===== config.mk =====
export PLATFORM = ihp-sg13g2
export DESIGN_NAME = conv_window_gen
export DESIGN_NICKNAME = d
export VERILOG_FILES = /design/src/rtl/conv_pkg.sv /design/src/rtl/line_buffer_rw.sv /design/src/rtl/conv_window_gen.sv
export SDC_FILE = /design/constraint.sdc
export NUM_CORES = 1
export LEC_CHECK = 0
export BUFFER_PORTS_ARGS = -buffer_cell sg13g2_buf_1
export CORE_UTILIZATION = 60
export CTS_BUF_LIST = sg13g2_buf_16
export DETAILED_ROUTE_END_ITERATION = 10
export PLACE_DENSITY = 0.9
export SLEW_MARGIN = 5
export SYNTH_ARGS = -nofsm -noshare
export SYNTH_HDL_FRONTEND = slang
export SYNTH_HIERARCHICAL = 1
export SYNTH_SLANG_ARGS = --single-unit

===== constraint.sdc =====
create_clock -name clk -period 3 [get_ports clk]
set_input_delay 0 -clock clk [delete_from_list [all_inputs] [get_ports clk]]
set_output_delay 0 -clock clk [all_outputs]
set_load 0.03 [all_outputs]

===== src/rtl/conv_pkg.sv =====
// Shared constants and window packing helpers for the 3x3 convolution window generator.
package conv_pkg;

  localparam int unsigned DATA_WIDTH_DEF = 8;
  localparam int unsigned WIN_DIM        = 3;
  localparam int unsigned WIN_ELEMS      = WIN_DIM * WIN_DIM;

  // Flat element index of window position (i, j); i=0 is the oldest row, j=0 the leftmost column.
  function automatic int unsigned win_idx(input int unsigned i, input int unsigned j);
    return i * WIN_DIM + j;
  endfunction

endpackage


===== src/rtl/line_buffer_rw.sv =====
// Circular line buffer: combinational read at the pointer, synchronous write of din, pointer advances on en.
module line_buffer_rw #(
  parameter int unsigned DATA_WIDTH = 8,
  parameter int unsigned DEPTH      = 28,
  parameter int unsigned PTR_W      = $clog2(DEPTH)
) (
  input  logic                  clk,
  input  logic                  rst_n,
  input  logic                  en,
  input  logic [DATA_WIDTH-1:0] din,
  output logic [DATA_WIDTH-1:0] dout
);

  logic [DATA_WIDTH-1:0] mem [DEPTH];
  logic [PTR_W-1:0]      ptr;

  assign dout = mem[ptr];

  always_ff @(posedge clk or negedge rst_n) begin
    if (!rst_n) begin
      ptr <= '0;
    end else if (en) begin
      if (ptr == PTR_W'(DEPTH - 1)) ptr <= '0;
      else                          ptr <= ptr + 1'b1;
    end
  end

  // Storage is deliberately left unreset; stale contents never reach an emitted window.
  always_ff @(posedge clk) begin
    if (en) mem[ptr] <= din;
  end

endmodule


===== src/rtl/conv_window_gen.sv =====
// 3x3 sliding-window generator over a raster pixel stream, with a single registered valid/ready output stage.
module conv_window_gen
  import conv_pkg::*;
#(
  parameter int unsigned DATA_WIDTH = DATA_WIDTH_DEF,
  parameter int unsigned IMG_WIDTH  = 28,
  parameter int unsigned IMG_HEIGHT = 28,
  parameter int unsigned COL_W      = $clog2(IMG_WIDTH),
  parameter int unsigned ROW_W      = $clog2(IMG_HEIGHT)
) (
  input  logic                            clk,
  input  logic                            rst_n,
  input  logic                            in_valid,
  output logic                            in_ready,
  input  logic [DATA_WIDTH-1:0]           in_data,
  output logic                            win_valid,
  input  logic                            win_ready,
  output logic [WIN_ELEMS*DATA_WIDTH-1:0] win_data,
  output logic                            frame_done
);

  logic                  accept;
  logic [DATA_WIDTH-1:0] lb0_q;
  logic [DATA_WIDTH-1:0] lb1_q;
  logic [COL_W-1:0]      col;
  logic [ROW_W-1:0]      row;
  logic                  last_col;
  logic                  last_row;
  logic                  emit;

  logic [DATA_WIDTH-1:0]           win_q   [WIN_DIM][WIN_DIM];
  logic [DATA_WIDTH-1:0]           win_nxt [WIN_DIM][WIN_DIM];
  logic [WIN_ELEMS*DATA_WIDTH-1:0] win_pack;

  assign in_ready = !win_valid || win_ready;
  assign accept   = in_valid && in_ready;
  assign last_col = (col == COL_W'(IMG_WIDTH - 1));
  assign last_row = (row == ROW_W'(IMG_HEIGHT - 1));
  assign emit     = (row >= ROW_W'(2)) && (col >= COL_W'(2));

  line_buffer_rw #(
    .DATA_WIDTH (DATA_WIDTH),
    .DEPTH      (IMG_WIDTH),
    .PTR_W      (COL_W)
  ) u_lb0 (
    .clk   (clk),
    .rst_n (rst_n),
    .en    (accept),
    .din   (in_data),
    .dout  (lb0_q)
  );

  line_buffer_rw #(
    .DATA_WIDTH (DATA_WIDTH),
    .DEPTH      (IMG_WIDTH),
    .PTR_W      (COL_W)
  ) u_lb1 (
    .clk   (clk),
    .rst_n (rst_n),
    .en    (accept),
    .din   (lb0_q),
    .dout  (lb1_q)
  );

  // Post-shift window: rows slide left, new right column is {two rows ago, one row ago, current}.
  always_comb begin
    for (int unsigned i = 0; i < WIN_DIM; i++) begin
      for (int unsigned j = 0; j < WIN_DIM - 1; j++) begin
        win_nxt[i][j] = win_q[i][j+1];
      end
    end
    win_nxt[0][WIN_DIM-1] = lb1_q;
    win_nxt[1][WIN_DIM-1] = lb0_q;
    win_nxt[2][WIN_DIM-1] = in_data;
  end

  always_comb begin
    win_pack = '0;
    for (int unsigned i = 0; i < WIN_DIM; i++) begin
      for (int unsigned j = 0; j < WIN_DIM; j++) begin
        win_pack[win_idx(i, j)*DATA_WIDTH +: DATA_WIDTH] = win_nxt[i][j];
      end
    end
  end

  always_ff @(posedge clk or negedge rst_n) begin
    if (!rst_n) begin
      for (int unsigned i = 0; i < WIN_DIM; i++) begin
        for (int unsigned j = 0; j < WIN_DIM; j++) begin
          win_q[i][j] <= '0;
        end
      end
    end else if (accept) begin
      for (int unsigned i = 0; i < WIN_DIM; i++) begin
        for (int unsigned j = 0; j < WIN_DIM; j++) begin
          win_q[i][j] <= win_nxt[i][j];
        end
      end
    end
  end

  always_ff @(posedge clk or negedge rst_n) begin
    if (!rst_n) begin
      col        <= '0;
      row        <= '0;
      frame_done <= 1'b0;
    end else begin
      frame_done <= accept && last_col && last_row;
      if (accept) begin
        if (last_col) begin
          col <= '0;
          row <= last_row ? '0 : row + 1'b1;
        end else begin
          col <= col + 1'b1;
        end
      end
    end
  end

  // An idle cycle with win_ready high retires the held window so it is never presented twice.
  always_ff @(posedge clk or negedge rst_n) begin
    if (!rst_n) begin
      win_valid <= 1'b0;
      win_data  <= '0;
    end else if (accept && emit) begin
      win_valid <= 1'b1;
      win_data  <= win_pack;
    end else if (win_ready) begin
      win_valid <= 1'b0;
    end
  end

endmodule


; After elaboration in Yosys (flattened, before gate mapping)
; Memory sizes are Yosys's and may differ from the RTL's.
; Index checks and enable logic that the tools add are counted.
[word_totals]
register_bits = 142
ramBits = 448
input_bits = 12
out_inout_bits = 75
wordCells = 42
memories = 2
[classes]
n_addsub = 4
order_cmp = 2
n_eq_ne = 4
n_mux = 8
n_reduce_logical = 9
[memory_table]
columns = name, words, width, read_ports, rd_clocked_by_memory_dff, write_ports, line_no
row1 = u_lb0.mem, 28, 8, 1, 0, 1, line_buffer_rw.sv:14  ; logic [DATA_WIDTH-1:0] mem [DEPTH];
row2 = u_lb1.mem, 28, 8, 1, 0, 1, line_buffer_rw.sv:14
[ops]
columns = cell, count
row1 = "adder 5 x 1 -> 5 bit, second input constant", 4
row2 = "equality test 5 bit, second input constant", 4
row3 = two-way mux 5 bit, 4
row4 = ">= comparator 5 x 2 -> 1 bit, second input constant", 2
row5 = logical AND 1 bit, 5
row6 = two-way mux 1 bit, 4
row7 = AND reduction 2 bit, 1
row8 = nonzero test 2 bit, 1
row9 = logical NOT 1 bit, 1
row10 = logical OR 1 bit, 1

; Depth between registers and ports, before layout
; Gate-level depths: netlist of the first run.
[depth]
depth_word = 5
mapped_depth = 13
ltp_nobuf = 8

; Hierarchy
; The synthesis of the first run kept the hierarchy.
[modules_own_cells]
columns = module, instances, cells_each, area_each_um2
row1 = line_buffer_rw, 2, 721, 19998.2
row2 = conv_window_gen, 1, 309, 9518.3

; Worst setup path after synthesis of the first run
; OpenSTA, ideal clock, no wires.
[synth_path]
path_type = register to register
startpoint = reg win_valid
endpoint = mem u_lb0.mem[1][0]
setup_ps = 122
arrival_ps = 1530
path_slack_ps = 1348
stages_incl_launch_ff = 14
path_buffers = 5
cell_sequence = dfrbpq_1 > nor2b_2 > inv_2 > nand2_2 > buf_8 > inv_8 > buf_2 > buf_8 > nand2_2 > or2_1 > buf_4 > nor4_2 > buf_4 > mux2_1
[synth_between]
elab_chain_len = 5
[synth_lines]
columns = element, line_no
row1 = start: declaration, conv_window_gen.sv:16  ; output logic win_valid,
row2 = start signal: assignment, conv_window_gen.sv:123  ; win_valid <= 1'b0;
row3 = start signal: assignment, conv_window_gen.sv:126  ; win_valid <= 1'b1;
row4 = start signal: assignment, conv_window_gen.sv:129  ; win_valid <= 1'b0;
row5 = logical NOT 1 bit, conv_window_gen.sv:35  ; assign in_ready = !win_valid || win_ready;
row6 = logical OR 1 bit, conv_window_gen.sv:35
row7 = named net in_ready, conv_window_gen.sv:14  ; output logic in_ready,
row8 = logical AND 1 bit, conv_window_gen.sv:36  ; assign accept = in_valid && in_ready;
row9 = named net accept, conv_window_gen.sv:22  ; logic accept;
row10 = two-way mux 1 bit, line_buffer_rw.sv:30  ; if (en) mem[ptr] <= din;
row11 = two-way mux 1 bit (implied by the code), line_buffer_rw.sv:30
row12 = end: declaration, line_buffer_rw.sv:14
; The timed path passes the listed nets, and every way through them passes these cells.

; Final worst setup path of the first run
[layout_path]
startpoint = reg u_lb0.ptr[1]
endpoint = mem u_lb1.mem[12][3]
[layout_between]
elab_chain_len = 1
[layout_lines]
columns = element, line_no
row1 = start: declaration, line_buffer_rw.sv:15  ; logic [PTR_W-1:0] ptr;
row2 = start signal: assignment, line_buffer_rw.sv:24  ; else ptr <= ptr + 1'b1;
row3 = memory (28 x 8 bit), -
row4 = named net lb0_q[3], conv_window_gen.sv:23  ; logic [DATA_WIDTH-1:0] lb0_q;
row5 = end: declaration, line_buffer_rw.sv:14
; The timed path passes the listed nets, and every way through them passes these cells.

==> results of run 1 <==
where the power goes:
part | internal (uW) | total [uW] | switching (uW)
registers | 14800 | 16100 | 1260
clock network | 4690 | 7050 | 2350
logic | 4330 | 8340 | 4000
total | 23800 | 31400 | 7620
cell families after synthesis:
logic type	share of synthesized area, %
AO/OA/AOI/OAI	0.824
flip-flops	58.4
XOR/XNOR	0.235
other	0.0293
buffers and inverters	5.54
AND/OR/NAND/NOR	3.50
multiplexers	31.5
layout make-up:
class | instances | area [sq um]
Sequential cell | 590 | 28900
Fill cell | 2936 | 24600
Multi-Input combinational cell | 973 | 17900
Clock buffer | 97 | 4400
Tie cell | 448 | 3250
Timing Repair Buffer | 275 | 2140
Inverter | 8 | 65.3
Clock inverter | 1 | 7.26
per-stage QoR:
step	total power (uW)	setup slack [ns]	util, %
after floorplan	22200	1.35	-
after global placement	23700	0.797	64.0
after detailed placement	24100	0.659	64.0
after CTS	31300	0.618	69.7
after global routing	32400	0.453	69.7
final	31400	0.597	69.7
flip-flops by register name (all words and copies together) (netlist names), 5 cells and up:
name	count
u_lb1/ptr	5
row	5
win_data	72
col	5
win_nxt	48
u_lb0/ptr	5
u_lb0/mem	224
u_lb1/mem	224
synthesized netlist by cell type:
cell	instances
xor2_1	3
inv_2	5
buf_4	56
buf_1	53
buf_2	28
nand2_2	7
dfrbpq_1	590
or4_1	1
and2_2	1
nand2b_2	2
a221oi_1	4
and2_1	6
and4_1	2
nand2_1	29
inv_8	1
a21o_1	3
mux4_1	104
inv_1	2
or2_1	4
or3_1	4
nor2b_1	9
buf_16	12
a21oi_1	8
nor2_2	4
xnor2_1	5
nand2b_1	18
a22oi_1	7
o21ai_1	18
nor4_2	4
nor3_2	6
and3_1	6
nand4_1	11
mux2_1	641
nor2_1	47
tiehi	2
nor3_1	2
nand3b_1	8
buf_8	29
nand3_1	6
nor2b_2	3
how the worst max path moves through the flow:
stage	end	slack (ns)	depth (start not counted)
finish	u_lb1/mem[12][3]$_DFFE_PP_	0.60	9
detailed placement	u_lb1/mem[11][3]$_DFFE_PP_	0.66	9
floorplan	u_lb0/mem[1][0]$_DFFE_PP_	1.35	13
CTS	u_lb1/mem[12][3]$_DFFE_PP_	0.62	9
global route	u_lb1/mem[12][3]$_DFFE_PP_	0.45	9
global placement	win_nxt[35]$_DFFE_PN0P_	0.80	9
metal layers:
layer | vias to the layer above | wire (microns) | global-route usage, %
Metal1 | 7752 | - | -
Metal2 | 7926 | 51200 | 30.7
Metal3 | 682 | 35100 | 15.6
Metal4 | 15 | 5110 | 0.848
Metal5 | - | 124 | 0
tightest hold or removal path: stages:
cell and delay [ns]:
dlygate4sd3_1 0.35, buf_1 0.09, mux2_1 0.09
==> impl_metrics.tcl, run 1 <==
set metrics [dict create \
    status "finished, violations left" \
    violations "max-fanout violations" \
    path_clk_slew_ns 0.02 \
    avgSynthCellArea_sq_um 28.3 \
    grt_setup_unrepaired "false" \
    diodes 0 \
    cp.buffers_inverters 4 \
    drt-total-wl_microns 91500 \
    min_path_type "input pin to flop" \
    hp-start "in_data[4]" \
    grt_pass1_wl_microns 137000 \
    crit_start "u_lb0/ptr[1]$_DFFE_PN0P_" \
    cts_buffer_depth 3 \
    cts_resized 0 \
    yosysTopAreaCell "dfrbpq_1" \
    viasPerCell 6.85 \
    layout_commonest_cell "mux2_1" \
    slew_violations 0 \
    synthDistinctLibCells 40 \
    cts_root_buffer "buf_16" \
    leakagePower_uw 2.04 \
    postRouteAntennaNets 0 \
    fin_area_sq_mm 0.0566 \
    ys_ff_latch 590 \
    holdWs_ns 0.274 \
    ff2ff_setup_slack_ns 0.60 \
    core.rowCount 75 \
    drc 0 \
    ir_drop_mv 4.70 \
    gp_congestion 0.442 \
    drtIter0Drc 1135 \
    drv_cap 0 \
    crit_required_ns 3.20 \
    final_cell_mix "mux2_1 (641), dfrbpq_1 (590), tiehi (448)" \
    grt-ovfl-total 0 \
    grt_pass1_vias 17300 \
    h-tree-depth 4 \
    setup_viol_count_final 0 \
    critPathCaptureType "flop" \
    vias 16400 \
    core_sq_mm 0.0812 \
    hold_buffers 12 \
    worstSetupPathType "flop to flop" \
    cts_setup_buffers 0 \
    finalCritPeriodShare_pct 80.1 \
    antenna_found_initial 0 \
    drv_fanout 1 \
    fmax_ghz 0.416 \
    place_area_sq_mm 0.0520 \
    startpoint_type "flop" \
    reg2reg_depth 9 \
    drt_pass1_iterations 5 \
    worstMarginPinSlew_ns 0.767 \
    cp_slowest_stage_delay_ns 0.46 \
    drive_gt1_share_pct 6.19 \
    synth_area_sq_mm 0.0495 \
    initial_utilization_pct 60.9 \
    min_path_cells 3 \
    crit_family "buffers and inverters" \
    io_buffers 86 \
    r2r-end "u_lb1/mem[12][3]$_DFFE_PP_" \
    grt_use_total_pct 11.4 \
    dp_hpwl_microns 60600 \
    numCtsBuffers 91 \
    yosysTopAreaCellShare_pct 58.4 \
    fin_nets 2399 \
    synth-seq-area-share_pct 58.4 \
    ys_warn_count 5 \
    fin_crit_ns 2.40 \
    dp.cells 2282 \
    cp.arrival_ns 2.60 \
    cts_tree "built" \
    relSlewSlack_pct 69.4 \
    p_per_area_mw_per_mm2 555 \
    clkSinkCount 590 \
    syn_inst 1751 \
    timing.rr.start "u_lb0/ptr[1]$_DFFE_PN0P_" \
    path_max_fanout 8 \
    wire_per_inst_microns 38.3 \
    grt_max_degree 17 \
    finalSetupTns_ns 0 \
    clk_latency_ns 0.33 \
    io_pins 87 \
    die_w_microns 322 \
    path_common_cell "buf_1" \
    hold_viol_final 0 \
    final-instance-count-excl-fill 2392 \
    area_growth_pct 14.3 \
    dieArea_sq_mm 0.104 \
    fp.dieH_microns 322 \
    synth.area.top_cells "dfrbpq_1 (58%), mux2_1 (23%), mux4_1 (8.0%), buf_4 (1.6%), buf_8 (1.4%)" \
    n_tap_cell 0 \
    crit_slowest_cell "a22oi_1" \
    path_cells "buf_4, buf_1, buf_1, mux4_1, nand3_1, and4_1, a22oi_1, buf_1, mux2_1" \
    finalClockSkew_ns 0.0107 \
    hold_path_end "win_data[68]$_DFFE_PN0P_" \
]
No activity file was read; power rests on OpenSTA's default activity.
==> inputs of run 2 (changes only) <==
ABC_AREA = 1   (was default)
clock period = 2.3 ns   (was 3 ns; I/O delays follow)
==> impl_metrics.tcl, run 2 <==
set metrics [dict create \
    ir_drop_mv 12.7 \
    worstMarginPinSlew_ns 0.539 \
    grt_setup_unrepaired "false" \
    h-tree-depth 4 \
    io_buffers 86 \
    gp_congestion 0.469 \
    area_growth_pct 15.9 \
    holdWs_ns 0.176 \
    ff2ff_setup_slack_ns 0.12 \
    syn_inst 2900 \
    fp.dieH_microns 325 \
    wl_metal2_microns 55400 \
    reg2reg_depth 13 \
    fmax_ghz 0.458 \
    drt_pass1_iterations 5 \
    finalCritPeriodShare_pct 95.0 \
    routed-wl-metal4_microns 11800 \
    startpoint_type "flop" \
    avgSynthCellArea_sq_um 17.4 \
    postRouteAntennaNets 0 \
    core.rowCount 76 \
    cts_tree "built" \
    cts_root_buffer "buf_16" \
    initial_utilization_pct 60.7 \
    clkSinkCount 590 \
    grt_pass1_vias 22500 \
    grt_use_total_pct 13.1 \
    r2r-end "u_lb1/mem[23][6]$_DFFE_PP_" \
    worstSetupPathType "flop to flop" \
    path_clk_slew_ns 0.02 \
    cts_setup_buffers 0 \
    dp_hpwl_microns 71300 \
    min_path_type "input pin to async pin" \
    synth.area.top_cells "dfrbpq_1 (57%), nand2_1 (11%), o21ai_1 (8.2%), nand2_2 (5.8%), buf_4 (2.5%)" \
    timing.rr.start "u_lb0/ptr[1]$_DFFE_PN0P_" \
    clk_latency_ns 0.33 \
    wl_metal3_microns 40900 \
    diodes 0 \
    ys_warn_count 5 \
    final_cell_mix "nand2_1 (788), dfrbpq_1 (590), o21ai_1 (458)" \
    finalSetupTns_ns 0 \
    drv_fanout 1 \
    vias 23700 \
    io_pins 87 \
    ys_ff_latch 590 \
    layout_commonest_cell "nand2_1" \
    path_max_fanout 8 \
    core_sq_mm 0.0833 \
    n_tap_cell 0 \
    grt_max_degree 17 \
    cts_buffer_depth 3 \
    yosysTopAreaCell "dfrbpq_1" \
    dieArea_sq_mm 0.106 \
    cp.arrival_ns 2.37 \
    synth-seq-area-share_pct 57.2 \
    slew_violations 0 \
    die_w_microns 325 \
    status "finished, violations left" \
    leakagePower_uw 2.00 \
    yosysMostFrequentCell "nand2_1" \
    drive_gt1_share_pct 12.1 \
    drtIter0Drc 2101 \
    critPathCaptureType "flop" \
    ys.flop_type "dfrbpq_1" \
    wire_per_inst_microns 29.4 \
    antenna_found_initial 0 \
    yosysTopAreaCellShare_pct 57.2 \
    drc 0 \
    drt-total-wl_microns 109000 \
    synthDistinctLibCells 28 \
    p_per_area_mw_per_mm2 669 \
    hold_viol_final 0 \
    synth_commonest_cells "nand2_1 (788), dfrbpq_1 (590), o21ai_1 (458)" \
    setup_viol_count_final 0 \
    crit_required_ns 2.49 \
    grt-ovfl-total 0 \
    viasPerCell 6.43 \
    violations "max-fanout violations" \
    relSlewSlack_pct 78.5 \
    finalClockSkew_ns 0.0119 \
    fin_nets 3693 \
    fin_crit_ns 2.18 \
    reg_top3 "u_lb0/mem (224), u_lb1/mem (224), win_data (72)" \
    numCtsBuffers 91 \
    synth_area_sq_mm 0.0506 \
    grt_pass1_wl_microns 165000 \
    drv_cap 0 \
]
[run 2: power by group]
part / internal [uW] / switching, uW
clock: 6120 / 3120
combinational: 2910 / 6170
sequential: 19200 / 1680
total: 28200 / 11000
[run 2: timing repair]
item                       4_1_cts  5_1_grt
setup endpoints to repair        0       10
hold buffers                    10        0
hold endpoints to repair        18        0
gates resized for setup          0        3
[run 2: final cells by class]
cell class | instances | area (sq um)
repair buffers | 426 | 3320
flip-flops and latches | 590 | 28900
fillers | 3354 | 24700
clock inverters | 1 | 7.26
tie cells | 448 | 3250
inverters | 58 | 372
clock buffers | 97 | 4400
multi-input cells | 2066 | 18400
[run 2: per-stage QoR]
step	std cells	worst slack (ns)	utilization [%]	area (sq um)	power, uW
6_report	3686	0.115	70.4	58600	39200
5_1_grt	3686	0.0174	70.4	58600	40500
4_1_cts	3686	0.152	70.4	58600	38800
3_5_place_dp	3578	0.173	64.9	54000	29300
3_3_place_gp	3578	0.233	64.9	54000	28900
2_1_floorplan	3346	0.819	-	53800	26600
[run 2: worst max-delay path: stages, from the launching register on]
cell and delay [ns]:
dfrbpq_1 0.23, nand2_1 0.10, buf_1 0.15, buf_1 0.22
nor2b_1 0.07, a21oi_1 0.07, nand2_1 0.07, nand2_1 0.06
nand2_1 0.06, nor2_1 0.13, nand2_1 0.22, inv_1 0.29
buf_1 0.27, o21ai_1 0.12
[run 2: metal layers]
metal   global-route usage [%]  vias up  share of wire [%]
Metal2                    35.0    11000                 51
Metal4                    1.84       34                 11
Metal1                       -    11100                  -
Metal5                 0.00966        -               0.38
Metal3                    17.6     1556                 38
[run 2: cells by family after synthesis]
family / after synthesis / share of synthesized area, %
AO/OA/AOI/OAI: 618 / 11.5
AND/OR/NAND/NOR: 1393 / 22.9
XOR/XNOR: 7 / 0.201
other: 2 / 0.0287
buffers and inverters: 242 / 6.51
flip-flops: 590 / 57.2
multiplexers: 48 / 1.72
[run 2: how the worst max path moves through the flow]
stage,start,end,slack (ns),cells past startpoint
detailed placement,u_lb0/ptr[1]$_DFFE_PN0P_,u_lb1/mem[24][7]$_DFFE_PP_,0.17,13
global placement,u_lb0/ptr[1]$_DFFE_PN0P_,u_lb1/mem[2][5]$_DFFE_PP_,0.23,13
global route,u_lb0/ptr[1]$_DFFE_PN0P_,u_lb1/mem[23][6]$_DFFE_PP_,0.02,13
CTS,u_lb0/ptr[1]$_DFFE_PN0P_,u_lb1/mem[20][7]$_DFFE_PP_,0.15,13
floorplan,u_lb0/ptr[0]$_DFFE_PN0P_,u_lb1/mem[0][2]$_DFFE_PP_,0.82,15
finish,u_lb0/ptr[1]$_DFFE_PN0P_,u_lb1/mem[23][6]$_DFFE_PP_,0.12,13
==> inputs of run 3 (changes only) <==
CORE_ASPECT_RATIO = 0.75   (was default)
MAX_ROUTING_LAYER = Metal4   (was default)
==> impl_metrics.tcl, run 3 (same netlist as run 2, synthesis figures left out) <==
set metrics [dict create \
    status "finished, violations left" \
    violations "max-fanout violations" \
    final_cell_mix "nand2_1 (788), dfrbpq_1 (590), o21ai_1 (458)" \
    layout_commonest_cell "nand2_1" \
    fp.dieH_microns 286 \
    crit_slowest_cell "dfrbpq_1" \
    final-instance-count-excl-fill 3678 \
    p_seq_share_pct 52.9 \
    grt_pass1_wl_microns 169000 \
    routed-wl-metal4_microns 7670 \
    drt_pass1_iterations 5 \
    wire_per_inst_microns 30.1 \
    drv_fanout 1 \
    gp_congestion 0.641 \
    comb_power_share_pct 23.6 \
    dp_hpwl_microns 76600 \
    drv_cap 0 \
    vias 23200 \
    hold_viol_final 0 \
    worstSetupPathType "flop to flop" \
    grt-ovfl-total 0 \
    reg_top3 "u_lb0/mem (224), u_lb1/mem (224), win_data (72)" \
    drive_gt1_share_pct 12.2 \
    ff2ff_setup_slack_ns 0.09 \
    min_path_cells 4 \
    slew_violations 0 \
    drc 0 \
    drt-total-wl_microns 111000 \
    wl_metal2_microns 51300 \
    cp.buffers_inverters 5 \
    internal_power_uw 28300 \
    finalCritPeriodShare_pct 96.0 \
    diodes 0 \
    startpoint_type "flop" \
    path_max_fanout 8 \
    p_total_uw 39400 \
    h-tree-depth 4 \
    reg2reg_depth 13 \
    finalSetupTns_ns 0 \
    critPathCaptureType "flop" \
    cts_root_buffer "buf_16" \
    core_sq_mm 0.0835 \
    io_buffers 86 \
    timing.rr.start "u_lb0/ptr[0]$_DFFE_PN0P_" \
    grt_max_degree 17 \
    cp_slowest_stage_delay_ns 0.23 \
    relSlewSlack_pct 84.1 \
    grt_pass1_vias 23100 \
    finalClockSkew_ns 0.0138 \
    min_path_type "input pin to flop" \
    drtIter0Drc 1921 \
    cts_tree "built" \
    antenna_found_initial 0 \
    leakagePower_uw 2.00 \
    wl_metal3_microns 51500 \
    core.rowCount 66 \
    worstMarginPinSlew_ns 0.398 \
    grt_use_total_pct 18.6 \
    cp.depth 13 \
    pre_cts_slack_ns 0.183 \
    path_cells "buf_2, nor2_2, buf_8, buf_1, a22oi_1, nand2_1, nand2_1, nand2_1, nor2_1, nand2_1, inv_1, buf_1, o21ai_1" \
    postRouteAntennaNets 0 \
    clkSinkCount 590 \
    fmax_ghz 0.453 \
    cts_setup_buffers 0 \
    io_pins 87 \
    cts_buffer_depth 3 \
    switching_share_pct 28.4 \
    dieArea_sq_mm 0.106 \
    path_common_cell "nand2_1" \
    viasPerCell 6.30 \
    path_clk_slew_ns 0.03 \
    cp.arrival_ns 2.38 \
    initial_utilization_pct 60.6 \
    clk_latency_ns 0.33 \
    n_tap_cell 0 \
    crit_required_ns 2.47 \
    hp-start "in_data[5]" \
    die_w_microns 370 \
    p_per_area_mw_per_mm2 673 \
    switchingPower_uw 11200 \
    crit_start "u_lb0/ptr[0]$_DFFE_PN0P_" \
    setup_slack_ns 0.0921 \
    fin_nets 3685 \
    crit_family "buffers and inverters" \
    ir_drop_mv 12.7 \
    setup_viol_count_final 0 \
    numCtsBuffers 91 \
    area_growth_pct 15.9 \
    clkPwrFrac_pct 23.4 \
    grt_setup_unrepaired "false" \
    dp.cells 3569 \
    fin_crit_ns 2.21 \
]
==> run 3: area by class of cell <==
cell class	count	area, sq um
fill	3454	24900
tie	448	3250
inverter	58	368
sequential	590	28900
timing repair buffer	418	3310
clock buffer	97	4400
clock inverter	1	7.26
multi-input combinational	2066	18400
==> run 3: routing by layer <==
layer / vias to the layer above / share of wire (%) / track usage (%)
Metal1: 11100 / - / -
Metal2: 10800 / 46 / 31.5
Metal3: 1233 / 47 / 22.5
Metal4: 0 / 6.9 / 0.576
Metal5: - / 0 / -
==> run 3: final timing paths <==
check	end
hold reg to reg	u_lb0/mem[9][4]$_DFFE_PP_
setup / recovery	u_lb1/mem[14][6]$_DFFE_PP_
max in group asynchronous	win_data[43]$_DFFE_PN0P_
hold / removal	win_data[69]$_DFFE_PN0P_
min in group asynchronous	win_data[0]$_DFFE_PN0P_
setup reg to reg	u_lb1/mem[14][6]$_DFFE_PP_
==> run 3: power groups by stage <==
stage               registers, uW  clock network (uW)  logic (uW)
floorplan                   20600                   0        5990
global placement            20700                   0        8440
detailed placement          20800                   0        8760
CTS                         20800                9210        9070
global route                21100                9570       10100
finish                      20900                9240        9320
==> run 3: tightest hold or removal path: cells and delay by family <==
family,cells,cell delay (ns)
AND/OR/NAND/NOR,2,0.09
buffers and inverters,2,0.46
==> run 3: through the flow <==
step / area (sq um) / hold slack (ns) / util, %
2_1_floorplan: 53800 / 0.0923 / -
3_3_place_gp: 54000 / 0.199 / 64.7
3_5_place_dp: 54000 / 0.203 / 64.7
4_1_cts: 58600 / 0.196 / 70.2
5_1_grt: 58600 / 0.205 / 70.2
6_report: 58600 / 0.252 / 70.2
==> run 3: timing repair <==
action                                  in CTS  in global routing
gates resized for setup                      0                  2
endpoints found under the hold margin       26                  0
endpoints found under the setup margin       0                  9
hold buffers                                11                  0
